[src/rtl/z80_idx_mem_seq.sv]
// z80_idx_mem_seq: multi-cycle sequencer for the Z80 indexed-memory loads and
// stores LD (IX/IY+d),r / LD r,(IX/IY+d) / LD (IX/IY+d),n.
// It forms EA = index + sign-extended d, runs one memory machine cycle that
// stretches on mem_wait in its last T-state, then pulses done with the result.
//
// Handshake: start is sampled only while busy=0 (IDLE). Once accepted, busy
// rises the next cycle and stays high through the single-cycle done pulse.
// start is ignored while busy=1, so a held start re-launches the cycle after done.
`timescale 1ns/1ps

module z80_idx_mem_seq #(
   parameter int ADDR_WIDTH  = 16,
   parameter int ADDR_DELAY  = 5,
   parameter int MEM_TSTATES = 3
) (
   input  logic                  clk,
   input  logic                  reset_n,
   input  logic                  start,
   input  logic [1:0]            mode,
   input  logic                  use_iy,
   input  logic [ADDR_WIDTH-1:0] reg_ix,
   input  logic [ADDR_WIDTH-1:0] reg_iy,
   input  logic [7:0]            disp,
   input  logic [7:0]            src_data,
   input  logic [7:0]            imm,
   output logic                  busy,
   output logic [ADDR_WIDTH-1:0] mem_addr,
   output logic                  mem_rd,
   output logic                  mem_wr,
   output logic [7:0]            mem_wdata,
   input  logic [7:0]            mem_rdata,
   input  logic                  mem_wait,
   output logic                  done,
   output logic                  err,
   output logic                  rd_we,
   output logic [7:0]            rd_data,
   output logic [2:0]            ip_delta
);

   // Operation encodings
   localparam logic [1:0] MODE_ST_REG = 2'd0;
   localparam logic [1:0] MODE_LD_REG = 2'd1;
   localparam logic [1:0] MODE_ST_IMM = 2'd2;
   localparam logic [1:0] MODE_ILLEGAL = 2'd3;

   // FSM states
   localparam logic [1:0] ST_IDLE = 2'd0;
   localparam logic [1:0] ST_ADDR = 2'd1;
   localparam logic [1:0] ST_MEM  = 2'd2;
   localparam logic [1:0] ST_DONE = 2'd3;

   // The ADDR counter counts ADDR_DELAY-1 down to 0; keep it at least one bit
   // wide so the design still elaborates when ADDR_DELAY is 0 or 1.
   localparam int ACW = (ADDR_DELAY > 1) ? $clog2(ADDR_DELAY) : 1;
   localparam int TCW = $clog2(MEM_TSTATES + 1);
   localparam logic [ACW-1:0] ACNT_LOAD  = ACW'((ADDR_DELAY > 0) ? ADDR_DELAY - 1 : 0);
   localparam logic [TCW-1:0] TCNT_FIRST = TCW'(1);
   localparam logic [TCW-1:0] TCNT_LAST  = TCW'(MEM_TSTATES);

   // Current FSM state; kept as a plain named register so checkers can bind to it.
   logic [1:0]            state;
   logic [1:0]            mode_q;
   logic [ADDR_WIDTH-1:0] ea_q;
   logic [7:0]            wdata_q;
   logic [ACW-1:0]        acnt;
   logic [TCW-1:0]        tcnt;

   logic [ADDR_WIDTH-1:0] base_sel;
   logic [ADDR_WIDTH-1:0] disp_ext;
   logic [ADDR_WIDTH-1:0] ea_calc;
   logic [7:0]            wdata_calc;
   logic                  mem_enter;
   logic [1:0]            nxt_mode;
   logic [ADDR_WIDTH-1:0] nxt_ea;
   logic [7:0]            nxt_wdata;

   // IP increment reported with done for each operation.
   function automatic logic [2:0] ip_for(input logic [1:0] m);
      case (m)
         MODE_ST_REG: ip_for = 3'd3;
         MODE_LD_REG: ip_for = 3'd3;
         MODE_ST_IMM: ip_for = 3'd4;
         default:     ip_for = 3'd0;
      endcase
   endfunction

   // Effective address and write data from the live inputs, used only at accept.
   // The sign-extending cast lets the adder wrap naturally modulo 2^ADDR_WIDTH.
   always_comb begin
      base_sel   = use_iy ? reg_iy : reg_ix;
      disp_ext   = ADDR_WIDTH'($signed(disp));
      ea_calc    = base_sel + disp_ext;
      wdata_calc = (mode == MODE_ST_IMM) ? imm : src_data;
   end

   // Detect the edge that moves into MEM, either straight from IDLE when there
   // is no address delay or at the end of the ADDR countdown. In IDLE the live
   // inputs are used because the latches are only being loaded on that edge.
   always_comb begin
      mem_enter = 1'b0;
      nxt_mode  = mode_q;
      nxt_ea    = ea_q;
      nxt_wdata = wdata_q;
      if (state == ST_IDLE) begin
         nxt_mode  = mode;
         nxt_ea    = ea_calc;
         nxt_wdata = wdata_calc;
         mem_enter = start && (mode != MODE_ILLEGAL) && (ADDR_DELAY == 0);
      end else if (state == ST_ADDR) begin
         mem_enter = (acnt == '0);
      end
   end

   // Sequencer: state, latched operands, counters and every registered output.
   always_ff @(posedge clk or negedge reset_n) begin
      if (!reset_n) begin
         state     <= ST_IDLE;
         mode_q    <= MODE_ST_REG;
         ea_q      <= '0;
         wdata_q   <= '0;
         acnt      <= '0;
         tcnt      <= '0;
         busy      <= 1'b0;
         mem_addr  <= '0;
         mem_rd    <= 1'b0;
         mem_wr    <= 1'b0;
         mem_wdata <= '0;
         done      <= 1'b0;
         err       <= 1'b0;
         rd_we     <= 1'b0;
         rd_data   <= '0;
         ip_delta  <= '0;
      end else begin
         // Completion flags are single-cycle pulses unless set below.
         done     <= 1'b0;
         err      <= 1'b0;
         rd_we    <= 1'b0;
         ip_delta <= '0;

         case (state)
            ST_IDLE: begin
               if (start) begin
                  busy    <= 1'b1;
                  mode_q  <= mode;
                  ea_q    <= ea_calc;
                  wdata_q <= wdata_calc;
                  if (mode == MODE_ILLEGAL) begin
                     // Illegal op skips the bus entirely and completes next cycle.
                     state <= ST_DONE;
                     done  <= 1'b1;
                     err   <= 1'b1;
                  end else if (ADDR_DELAY > 0) begin
                     state <= ST_ADDR;
                     acnt  <= ACNT_LOAD;
                  end else begin
                     state <= ST_MEM;
                  end
               end
            end

            ST_ADDR: begin
               if (acnt == '0) begin
                  state <= ST_MEM;
               end else begin
                  acnt <= acnt - 1'b1;
               end
            end

            ST_MEM: begin
               // Only the last T-state looks at mem_wait; earlier ones always advance.
               if (tcnt == TCNT_LAST) begin
                  if (!mem_wait) begin
                     mem_rd   <= 1'b0;
                     mem_wr   <= 1'b0;
                     state    <= ST_DONE;
                     done     <= 1'b1;
                     rd_we    <= (mode_q == MODE_LD_REG);
                     ip_delta <= ip_for(mode_q);
                     if (mode_q == MODE_LD_REG) begin
                        rd_data <= mem_rdata;
                     end
                  end
               end else begin
                  tcnt <= tcnt + 1'b1;
               end
            end

            ST_DONE: begin
               // start is deliberately not looked at here.
               busy  <= 1'b0;
               state <= ST_IDLE;
            end

            default: begin
               busy  <= 1'b0;
               state <= ST_IDLE;
            end
         endcase

         // Strobes and bus address launch from a register, so they are glitch-free
         // and rd/wr are mutually exclusive by construction of nxt_mode.
         if (mem_enter) begin
            tcnt     <= TCNT_FIRST;
            mem_addr <= nxt_ea;
            mem_rd   <= (nxt_mode == MODE_LD_REG);
            mem_wr   <= (nxt_mode != MODE_LD_REG);
            if (nxt_mode != MODE_LD_REG) begin
               mem_wdata <= nxt_wdata;
            end
         end
      end
   end

endmodule

[config.mk]
export PLATFORM = asap7
export DESIGN_NAME = z80_idx_mem_seq
export DESIGN_NICKNAME = d
export VERILOG_FILES = /design/src/rtl/z80_idx_mem_seq.sv
export SDC_FILE = /design/constraint.sdc
export NUM_CORES = 1
export LEC_CHECK = 0
export BUFFER_PORTS_ARGS = -buffer_cell BUFx2_ASAP7_75t_R
export CAP_MARGIN = 25
export CELL_PAD_IN_SITES_DETAIL_PLACEMENT = 2
export CELL_PAD_IN_SITES_GLOBAL_PLACEMENT = 2
export CORE_MARGIN = 1
export CORE_UTILIZATION = 33
export CORNER = TC
export DETAILED_ROUTE_END_ITERATION = 16
export PLACE_DENSITY_LB_ADDON = 0.1
export SETUP_SLACK_MARGIN = 15.0
export SLEW_MARGIN = 0
export SYNTH_ARGS = -nofsm -noshare
export SYNTH_HDL_FRONTEND = slang
export SYNTH_SLANG_ARGS = --single-unit
export TNS_END_PERCENT = 20
[constraint.sdc]
# times in ps, capacitances in fF
create_clock -name clk -period 382 [get_ports clk]
set_clock_uncertainty 5 [all_clocks]
set_input_delay 76.4 -clock clk [delete_from_list [all_inputs] [get_ports clk]]
set_output_delay 76.4 -clock clk [all_outputs]
set_load 10 [all_outputs]
## After elaboration in Yosys (flattened, before gate mapping)

Cells that the tools add are included.

- Bits in registers: 74
- Output and inout port bits: 41
- Input bits: 71
- Logic and storage cells: 94

- Eq/ne operators: 18
- Add/subtract/negate cells: 3
- Bitwise gates (word level): 1
- Reductions and logical operators: 16
- Muxes and demuxes: 40

Operator list:

| kind | number |
|---|---|
| $mux W16 | 2 |
| $mux W2 | 9 |
| $mux W3 | 6 |
| $add A16 B16 Y16 | 1 |
| $mux W1 | 16 |
| $mux W8 | 2 |
| $eq A2 B2 Y1 const B | 6 |
| $ne A2 B2 Y1 const B | 6 |
| $pmux W3 S2 | 2 |
| $reduce_and A4 Y1 | 3 |
| $pmux W2 S4 | 1 |
| $reduce_and A2 Y1 | 4 |
| $reduce_bool A2 Y1 | 4 |
| $eq A2 B1 Y1 const B | 3 |
| $ne A2 B1 Y1 const B | 3 |
| $logic_not A2 Y1 | 2 |
| $pmux W1 S2 | 2 |
| $logic_not A3 Y1 | 1 |
| $reduce_and A3 Y1 | 1 |
| $sub A3 B1 Y3 const B | 1 |
| $add A2 B1 Y2 const B | 1 |
| $reduce_or A2 Y1 | 1 |
| $not A1 Y1 | 1 |

## Logic depth before layout (Yosys ltp)

Gate-level depths: netlist (run 1).

- Depth in word-level cells: 6
- Gate-level depth with buffers: 11
- Gate-level depth less buffers: 10

## Worst setup path before layout (run 1)

OpenSTA, ideal clock, no wires.

- Kind: input -> register
- Start point: in use_iy
- End point: reg ea_q[14]
- Required time: 369.2 ps
- Stages on the path: 11
- Path buffers: 1
- Arrival time: 362.0 ps
- Slack: 7.2 ps
- Cell sequence: BUFx6f AND2x2 AO21x1 INVx1 FAx1 MAJx2 MAJx2 AO221x1 OA21x2 OR3x1 AO31x2

- Word-level cells in the longest chain between the ends: 2

Ends and longest elaborated chain:

| what | RTL line | RTL |
|---|---|---|
| start, declared | 20 | `input logic use_iy,` |
| $mux W16 | 90 | `base_sel = use_iy ? reg_iy : reg_ix;` |
| $add A16 B16 Y16 | 92 | `ea_calc = base_sel + disp_ext;` |
| end signal, assigned | 145 | `ea_q <= ea_calc;` |
| end, declared | 63 | `logic [ADDR_WIDTH-1:0] ea_q;` |

No other way between the ends.
A chain may end at the register's enable or synchronous reset.

## Final worst setup path (run 1)

Ends and elaborated chain as after synthesis.

==> impl_metrics.toml, run 1 <==
[routing]
vias = 4869
routedWlPerCell_um = 1.85
ant_nets = 0
wirelength_um = 1480
dr.pass1.iters = 2
vias_per_cell = 6.08
drt_iter0_drc = 69
drc = 0

[yosys]
yosysTopAreaCell = "DFFASRHQNx1"
netlist_area_um2 = 66.8
yosys_warnings = 1
synthCells = 492
synthDominantCellAreaShare = 0.414
synth_flop_cell = "DFFASRHQNx1"
ys_async_sr_fraction = 1.00
synth_area_per_cell_um2 = 0.136
synth_seq_cells = 73
yosysSeqAreaShare = 0.414
synth.area.top_cells = "DFFASRHQNx1, AO21x1, AND2x2"
yosysUniqueCellTypes = 36

[clocking]
cts_sinks = 73
cts_buffers = 9
clk_latency_ps = 65
post-cts-setup-buffers = 0
clkSlewWorstSetupHoldPaths_ps = 27
cts_root_buf = "BUFx4"
cts-resized-gates = 0
clock_path_buffers = 2
cts_tree = "done"
cts_hold_buf = 0
htree_levels = 3

[worst_setup_path]
critPathMaxFanout = 14
r2r_setup_slack_ps = 79
worstPathArrival_ps = 366
worst_path_largest_cell_delay_ps = 42
critPathBufInv = 2
critical_path.top_delay_family = "compound AO/OA/AOI/OAI gates"
critPathKind = "primary input to flip-flop"
endpoint_kind = "flip-flop"
cp.required_ps = 423
rr_endpoint = "rd_data[6]$_DFFE_PN0P_"
worstSetupStartpointType = "primary input"
crit_slowest_cell = "AND5x1"
cp_cell_sequence = "BUFx2, BUFx3, AND2x2, AO21x1, XOR2x2, AND5x1, AO221x1, OA21x2, OR3x1, AO31x2"
rr_startpoint = "state[1]$_DFFE_PN0P_"
rr_worst_depth = 5

[cells_and_area]
drive_above_1_share = 0.402
antenna_cells = 0
post-route-util = 0.420
ff_latch_area_um2 = 27.7
n_fill_cell = 1309
layout_commonest_cell = "BUFx2"
nets = 764
areaGrowthSynthToFinish_pct = 25.0
multi_input_area_um2 = 34.1
final_cell_mix = "BUFx2, DFFASRHQNx1, TIEHIx1"

[floorplan]
die_w_um = 16.2
placementRows = 52
die-area_um2 = 263
start_util = 0.336
die_h_um = 16.2
core_area_um2 = 199
io_pins = 112

[hold_path]
hold_depth = 2
min_to = "rd_data[4]$_DFFE_PN0P_"
holdCritStartpoint = "mem_rdata[4]"
hold_class = "primary input to flip-flop"

[placement]
dp_hpwl_um = 1210
gp_congestion = 0.540
io_buffers = 111

[sta]
tightest_slew_ps = 139
timing.slew.headroom = 0.564
max_freq_ghz = 3.08
rsz0062_at_grt = "false"
slew_violations = 0
finalSetupViolCount = 0
fin_tns_setup_ps = 0
min_period_ps = 325
final_hold_viol_count = 0
min_period_over_period = 0.850

[power_and_ir_drop]
power.share.clock = 0.120
combPwrFrac = 0.528
p_sw_frac = 0.453
p_seq_frac = 0.351
p_int_uw = 676
powerDensity_nw_per_um2 = 14800
vdd_drop_max_uv = 2790
p_leak_uw = 0.0575
switching_power_uw = 561

[grt]
grt_pass1_vias = 4991
grt_use_total = 0.0715
grt_pass1_wl_um = 2460
grt_max_degree = 45
grt-ovfl-total = 0

[status]
status = "finished clean"

[job]
maxCapViolations = 0
power by group through the flow:
stage / combinational (µW) / clock, µW / sequential [µW]
finish: 654 / 149 / 435
global route: 684 / 160 / 442
CTS: 661 / 153 / 436
detailed placement: 660 / 0 / 443
global placement: 653 / 0 / 441
floorplan: 539 / 0 / 430
synthesized netlist by cell type (2+ instances only):
| cell | instances |
|---|---|
| DFFASRHQNx1 | 73 |
| INVx1 | 66 |
| AO21x1 | 56 |
| AND2x2 | 42 |
| NAND2x1 | 34 |
| OR3x1 | 30 |
| OA21x2 | 27 |
| AND3x1 | 24 |
| NOR2x1 | 19 |
| OAI21x1 | 18 |
| BUFx2 | 15 |
| OA211x2 | 13 |
| XNOR2x2 | 10 |
| XOR2x2 | 10 |
| AOI21x1 | 8 |
| OR2x2 | 6 |
| AO31x2 | 5 |
| MAJx2 | 5 |
| XNOR2x1 | 5 |
| AND4x1 | 3 |
| OA31x2 | 3 |
| AO21x2 | 2 |
| AO221x1 | 2 |
| BUFx3 | 2 |
| BUFx6f | 2 |
| OR4x1 | 2 |
logic make-up after synthesis:
| logic type | synth area share |
|---|---|
| AO/OA/AOI/OAI | 0.224 |
| XOR/XNOR | 0.0611 |
| adder cells (fa/ha/maj) | 0.0129 |
| buffers and inverters | 0.0747 |
| flip-flops | 0.414 |
| other | 0.000655 |
| AND/OR/NAND/NOR | 0.212 |
how the worst max path moves through the flow:
| stage | startpoint | endpoint | cells past startpoint |
|---|---|---|---|
| after floorplan | use_iy | ea_q[14]$_DFFE_PN0P_ | 11 |
| after global placement | use_iy | ea_q[14]$_DFFE_PN0P_ | 10 |
| after detailed placement | use_iy | ea_q[11]$_DFFE_PN0P_ | 10 |
| after CTS | use_iy | ea_q[14]$_DFFE_PN0P_ | 10 |
| after global routing | use_iy | ea_q[14]$_DFFE_PN0P_ | 10 |
| final | use_iy | ea_q[14]$_DFFE_PN0P_ | 10 |
metal layers:
layer	vias to the layer above	track usage	wire (µm)
M7	-	0	0
M6	0	0	0
M5	0	0.0206	49
M4	54	0.0312	125
M3	206	0.127	645
M2	2662	0.174	664
M1	1947	-	-
through the flow:
step	cells	area, µm²	worst slack [ps]	hold slack [ps]	power (µW)
2_1_floorplan	564	69.9	16.8	49.8	969
3_3_place_gp	785	81.8	-4.74	51.3	1090
3_5_place_dp	785	81.8	-10.5	51.7	1100
4_1_cts	801	83.5	58.2	20.4	1250
5_1_grt	801	83.5	50.7	16.8	1290
6_report	801	83.5	57.1	22.9	1240
registers in the layout (all words and copies together), names as in the netlist, 2 cells and up:
name and count:
acnt 3, ea_q 16, ip_delta 2, mem_addr 16, mem_wdata 8, mode_q 2, rd_data 8, state 2
tcnt 2, wdata_q 8
final cells by class:
type	count	share of cell area
Sequential cell	73	0.331
Timing Repair Buffer	138	0.129
Multi-Input combinational cell	329	0.408
Clock inverter	5	0.00559
Inverter	68	0.0365
Tie cell	73	0.0382
Clock buffer	11	0.0143
Tap cell	104	0.0363
(Power assumes the default switching activity.)
==> inputs of run 2 (changes only) <==
--- a/config.mk
+++ b/config.mk
@@ -13,7 +13,7 @@
 export CORE_UTILIZATION = 33
 export CORNER = TC
 export DETAILED_ROUTE_END_ITERATION = 16
-export PLACE_DENSITY_LB_ADDON = 0.1
+export PLACE_DENSITY = 0.76
 export SETUP_SLACK_MARGIN = 15.0
 export SLEW_MARGIN = 0
 export SYNTH_ARGS = -nofsm -noshare
==> impl_metrics.toml, run 2 (same netlist as run 1, synthesis figures left out) <==
[placement]
gp_congestion = 0.549
dp_hpwl_um = 1220
io_buffers = 111
place_inst = 782
dpl_cell_area_um2 = 81.4

[clocking]
cts_root_buf = "BUFx4"
clock_path_buffers = 2
cts_sinks = 73
cts_tree = "done"
htree_levels = 3
cts-resized-gates = 0
cts_hold_buf = 0
cts_buffers = 9
clkSlewWorstSetupHoldPaths_ps = 24
clk_latency_ps = 63
post-cts-setup-buffers = 0

[routing]
wirelength_um = 1490
wl_m3_um = 709
vias_per_cell = 6.05
vias = 4824
dr.pass1.iters = 2
ant_nets = 0
wl_m4_um = 95
wirelength_m2_um = 638
routedWlPerCell_um = 1.87
drc = 0
drt_iter0_drc = 86

[worst_setup_path]
critPathKind = "primary input to flip-flop"
critPathMaxFanout = 11
worstSetupStartpointType = "primary input"
cp.required_ps = 421
worstPathArrival_ps = 363
endpoint_kind = "flip-flop"

[sta]
min_period_over_period = 0.850
rsz0062_at_grt = "false"
timing.slew.headroom = 0.533
slew_violations = 0
min_period_ps = 325
fin_hold_ws_ps = 25.3
finalSetupViolCount = 0
max_freq_ghz = 3.08
tightest_slew_ps = 150
final_hold_viol_count = 0

[cells_and_area]
n_fill_cell = 1309
post-route-util = 0.419
stdcell_count = 797
fin_area_um2 = 83.2
layout_commonest_cell = "BUFx2"
drive_above_1_share = 0.398
final_cell_mix = "BUFx2, DFFASRHQNx1, TIEHIx1"
antenna_cells = 0
nets = 761
areaGrowthSynthToFinish_pct = 24.6
reg_top3 = "ea_q: 16 flops, mem_addr: 16 flops"

[power_and_ir_drop]
powerDensity_nw_per_um2 = 15000
vdd_drop_max_uv = 3260
p_leak_uw = 0.0573
p_total_uw = 1250

[floorplan]
die-area_um2 = 263
start_util = 0.336
placementRows = 52
die_h_um = 16.2
io_pins = 112
core_area_um2 = 199
die_w_um = 16.2

[grt]
grt_use_total = 0.0716
grt-ovfl-total = 0
grt_pass1_wl_um = 2440
grt_max_degree = 74
grt_pass1_vias = 4938

[status]
status = "finished clean"

[job]
maxCapViolations = 0

[hold_path]
hold_class = "primary input to asynchronous set/reset pin"
[run 2: cell types whose count changed in the layout (fill, tap and decap cells not counted), sizes merged]
cell	before	now
BUF	149	147
INV	73	71
[run 2: final cells by class]
type                    count  area (µm²)  share of cell area
clock inverters             3       0.262             0.00315
clock buffers              12        1.50              0.0180
repair buffers            135        10.4               0.125
flip-flops and latches     73        27.7               0.333
tie cells                  73        3.19              0.0384
well taps                 104        3.03              0.0364
inverters                  68        3.05              0.0366
multi-input cells         329        34.1               0.409
[run 2: path summary, 6_finish.rpt]
kind | start | endpoint | slack [ps] | cells past startpoint
hold / removal | reset_n | rd_data[6]$_DFFE_PN0P_ | 25 | 2
setup / recovery | use_iy | ea_q[14]$_DFFE_PN0P_ | 57 | 10
min in group clk | mem_rdata[0] | rd_data[0]$_DFFE_PN0P_ | 26 | 2
hold reg to reg | wdata_q[6]$_DFFE_PN0P_ | wdata_q[6]$_DFFE_PN0P_ | 51 | 1
setup reg to reg | state[1]$_DFFE_PN0P_ | rd_data[7]$_DFFE_PN0P_ | 81 | 5
max in group asynchronous | reset_n | wdata_q[0]$_DFFE_PN0P_ | 296 | 2
[run 2: metal layers]
metal / part of all wire / track usage / up-vias
M7: 0 / 0 / -
M2: 0.43 / 0.165 / 2670
M6: 0 / 0 / 0
M3: 0.48 / 0.139 / 168
M1: - / - / 1939
M4: 0.064 / 0.0250 / 47
M5: 0.032 / 0.0209 / 0
[run 2: where the power goes]
group	leakage (µW)	internal [µW]	switching, µW
sequential	0.0125	366	69.1
clock	0.00223	76.7	79.1
combinational	0.0425	247	408
total	0.0573	689	556
[run 2: stage by stage]
step	setup slack, ps	TNS, ps
finish	57.5	0
global placement	-3.05	-7.81
global route	52.2	0
floorplan	16.8	0
CTS	58.8	0
detailed placement	-7.55	-39.2
[run 2: worst max-delay path, cell delays in order]
cell     delay [ps]
BUFx2            24
BUFx3            30
AND2x2           24
AO21x1           29
XOR2x2           42
AND5x1           42
AO221x1          30
OA21x2           25
OR3x1            19
AO31x2           21
==> inputs of run 3 (changes only) <==
--- a/config.mk
+++ b/config.mk
@@ -10,10 +10,10 @@
 export CELL_PAD_IN_SITES_DETAIL_PLACEMENT = 2
 export CELL_PAD_IN_SITES_GLOBAL_PLACEMENT = 2
 export CORE_MARGIN = 1
-export CORE_UTILIZATION = 33
+export CORE_UTILIZATION = 36
 export CORNER = TC
 export DETAILED_ROUTE_END_ITERATION = 16
-export PLACE_DENSITY = 0.76
+export PLACE_DENSITY = 0.79
 export SETUP_SLACK_MARGIN = 15.0
 export SLEW_MARGIN = 0
 export SYNTH_ARGS = -nofsm -noshare
==> constraint.sdc (replaced) <==
# times in ps, capacitances in fF
create_clock -name clk -period 320 [get_ports clk]
set_clock_uncertainty 5 [all_clocks]
set_input_delay 64 -clock clk [delete_from_list [all_inputs] [get_ports clk]]
set_output_delay 64 -clock clk [all_outputs]
set_load 10 [all_outputs]
==> impl_metrics.toml, run 3 (same netlist as run 1, synthesis figures left out) <==
[status]
status = "finished clean"

[clocking]
clk_latency_ps = 64
clock_path_buffers = 2
htree_levels = 3
cts_buffers = 9
cts_root_buf = "BUFx4"
clkSlewWorstSetupHoldPaths_ps = 26
cts_sinks = 73
cts_tree = "done"

[cells_and_area]
reg_top3 = "ea_q: 16 flops, mem_addr: 16 flops"
antenna_cells = 0
layout_commonest_cell = "BUFx2"
areaGrowthSynthToFinish_pct = 27.9
nets = 786
final_cell_mix = "BUFx2, DFFASRHQNx1, TIEHIx1"
post-route-util = 0.467
fin_area_um2 = 85.4
drive_above_1_share = 0.420

[floorplan]
die-area_um2 = 244
core_area_um2 = 183
io_pins = 112
start_util = 0.365
placementRows = 50
die_w_um = 15.6
die_h_um = 15.6

[sta]
timing.slew.headroom = 0.602
final_hold_viol_count = 0
slew_violations = 0
min_period_ps = 304
fin_tns_setup_ps = 0
rsz0062_at_grt = "false"
min_period_over_period = 0.950
finalSetupViolCount = 0
tightest_slew_ps = 127
max_freq_ghz = 3.29

[routing]
drc = 0
dr.pass1.iters = 3
routedWlPerCell_um = 1.84
vias = 4930
vias_per_cell = 6.02
ant_nets = 0
wirelength_um = 1510
drt_iter0_drc = 121

[placement]
dpl_cell_area_um2 = 83.7
dp_hpwl_um = 1280
io_buffers = 111
gp_congestion = 0.544

[worst_setup_path]
critPathMaxFanout = 6
critPathKind = "primary input to flip-flop"
worstSetupStartpointType = "primary input"
cp.required_ps = 360
worstPathArrival_ps = 344
endpoint_kind = "flip-flop"

[power_and_ir_drop]
vdd_drop_max_uv = 3720
powerDensity_nw_per_um2 = 17300
p_leak_uw = 0.0602

[grt]
grt-ovfl-total = 0
grt_max_degree = 60
grt_pass1_vias = 5163
grt_pass1_wl_um = 2510
grt_use_total = 0.0786

[hold_path]
hold_class = "primary input to flip-flop"

[job]
maxCapViolations = 0
[run 3: power by group]
part	switching, µW	total (µW)	internal (µW)
combinational	490	795	305
clock	101	164	63.1
sequential	82.9	520	437
total	674	1480	804
[run 3: worst paths after layout]
kind | start | end | slack (ps) | depth (start not counted)
worst max-delay path | use_iy | ea_q[12]$_DFFE_PN0P_ | 16 | 11
worst min-delay path | mem_rdata[3] | rd_data[3]$_DFFE_PN0P_ | 13 | 2
worst max register to register | state[0]$_DFFE_PN0P_ | ea_q[13]$_DFFE_PN0P_ | 27 | 5
worst min register to register | mem_wdata[7]$_DFFE_PN0P_ | mem_wdata[7]$_DFFE_PN0P_ | 51 | 1
max in group asynchronous | reset_n | mem_wdata[2]$_DFFE_PN0P_ | 196 | 3
min in group asynchronous | reset_n | mem_addr[13]$_DFFE_PN0P_ | 13 | 2
[run 3: per-layer routing]
layer / global-route usage / routed length (µm)
M7: 0 / 0
M6: 0 / 0
M5: 0.0239 / 48
M4: 0.0262 / 104
M3: 0.157 / 726
M2: 0.177 / 630
[run 3: layout make-up]
class,count,area [µm²]
Timing Repair Buffer,160,13.0
Tap cell,100,2.92
Fill cell,1264,97.5
Clock buffer,10,0.991
Clock inverter,6,0.525
Sequential cell,73,27.7
Inverter,68,3.05
Multi-Input combinational cell,329,34.1
Tie cell,73,3.19
[run 3: critical path, stage by stage]
cell	delay [ps]
BUFx3	22
AND2x2	23
AO21x1	26
NAND2x1	18
FAx1	25
MAJx2	33
MAJx2	31
AND4x1	19
OR3x1	30
XOR2x2	34
AO21x1	18
[run 3: through the flow]
stage	std cells	hold WS, ps	power [µW]	worst slack, ps
floorplan	564	37.8	1160	-26.9
finish	819	12.7	1480	16.0
detailed placement	801	51.6	1330	-59.0
CTS	818	9.58	1490	19.4
global placement	801	51.6	1310	-54.7
global route	819	6.63	1540	13.6
[run 3: what timing repair did]
action | CTS | global route
setup buffers | 0 | 1
hold buffers | 1 | 0
gates resized for setup | 3 | 0
endpoints found under the hold margin | 14 | 0
endpoints found under the setup margin | 7 | 3
pin swaps | 2 | 2
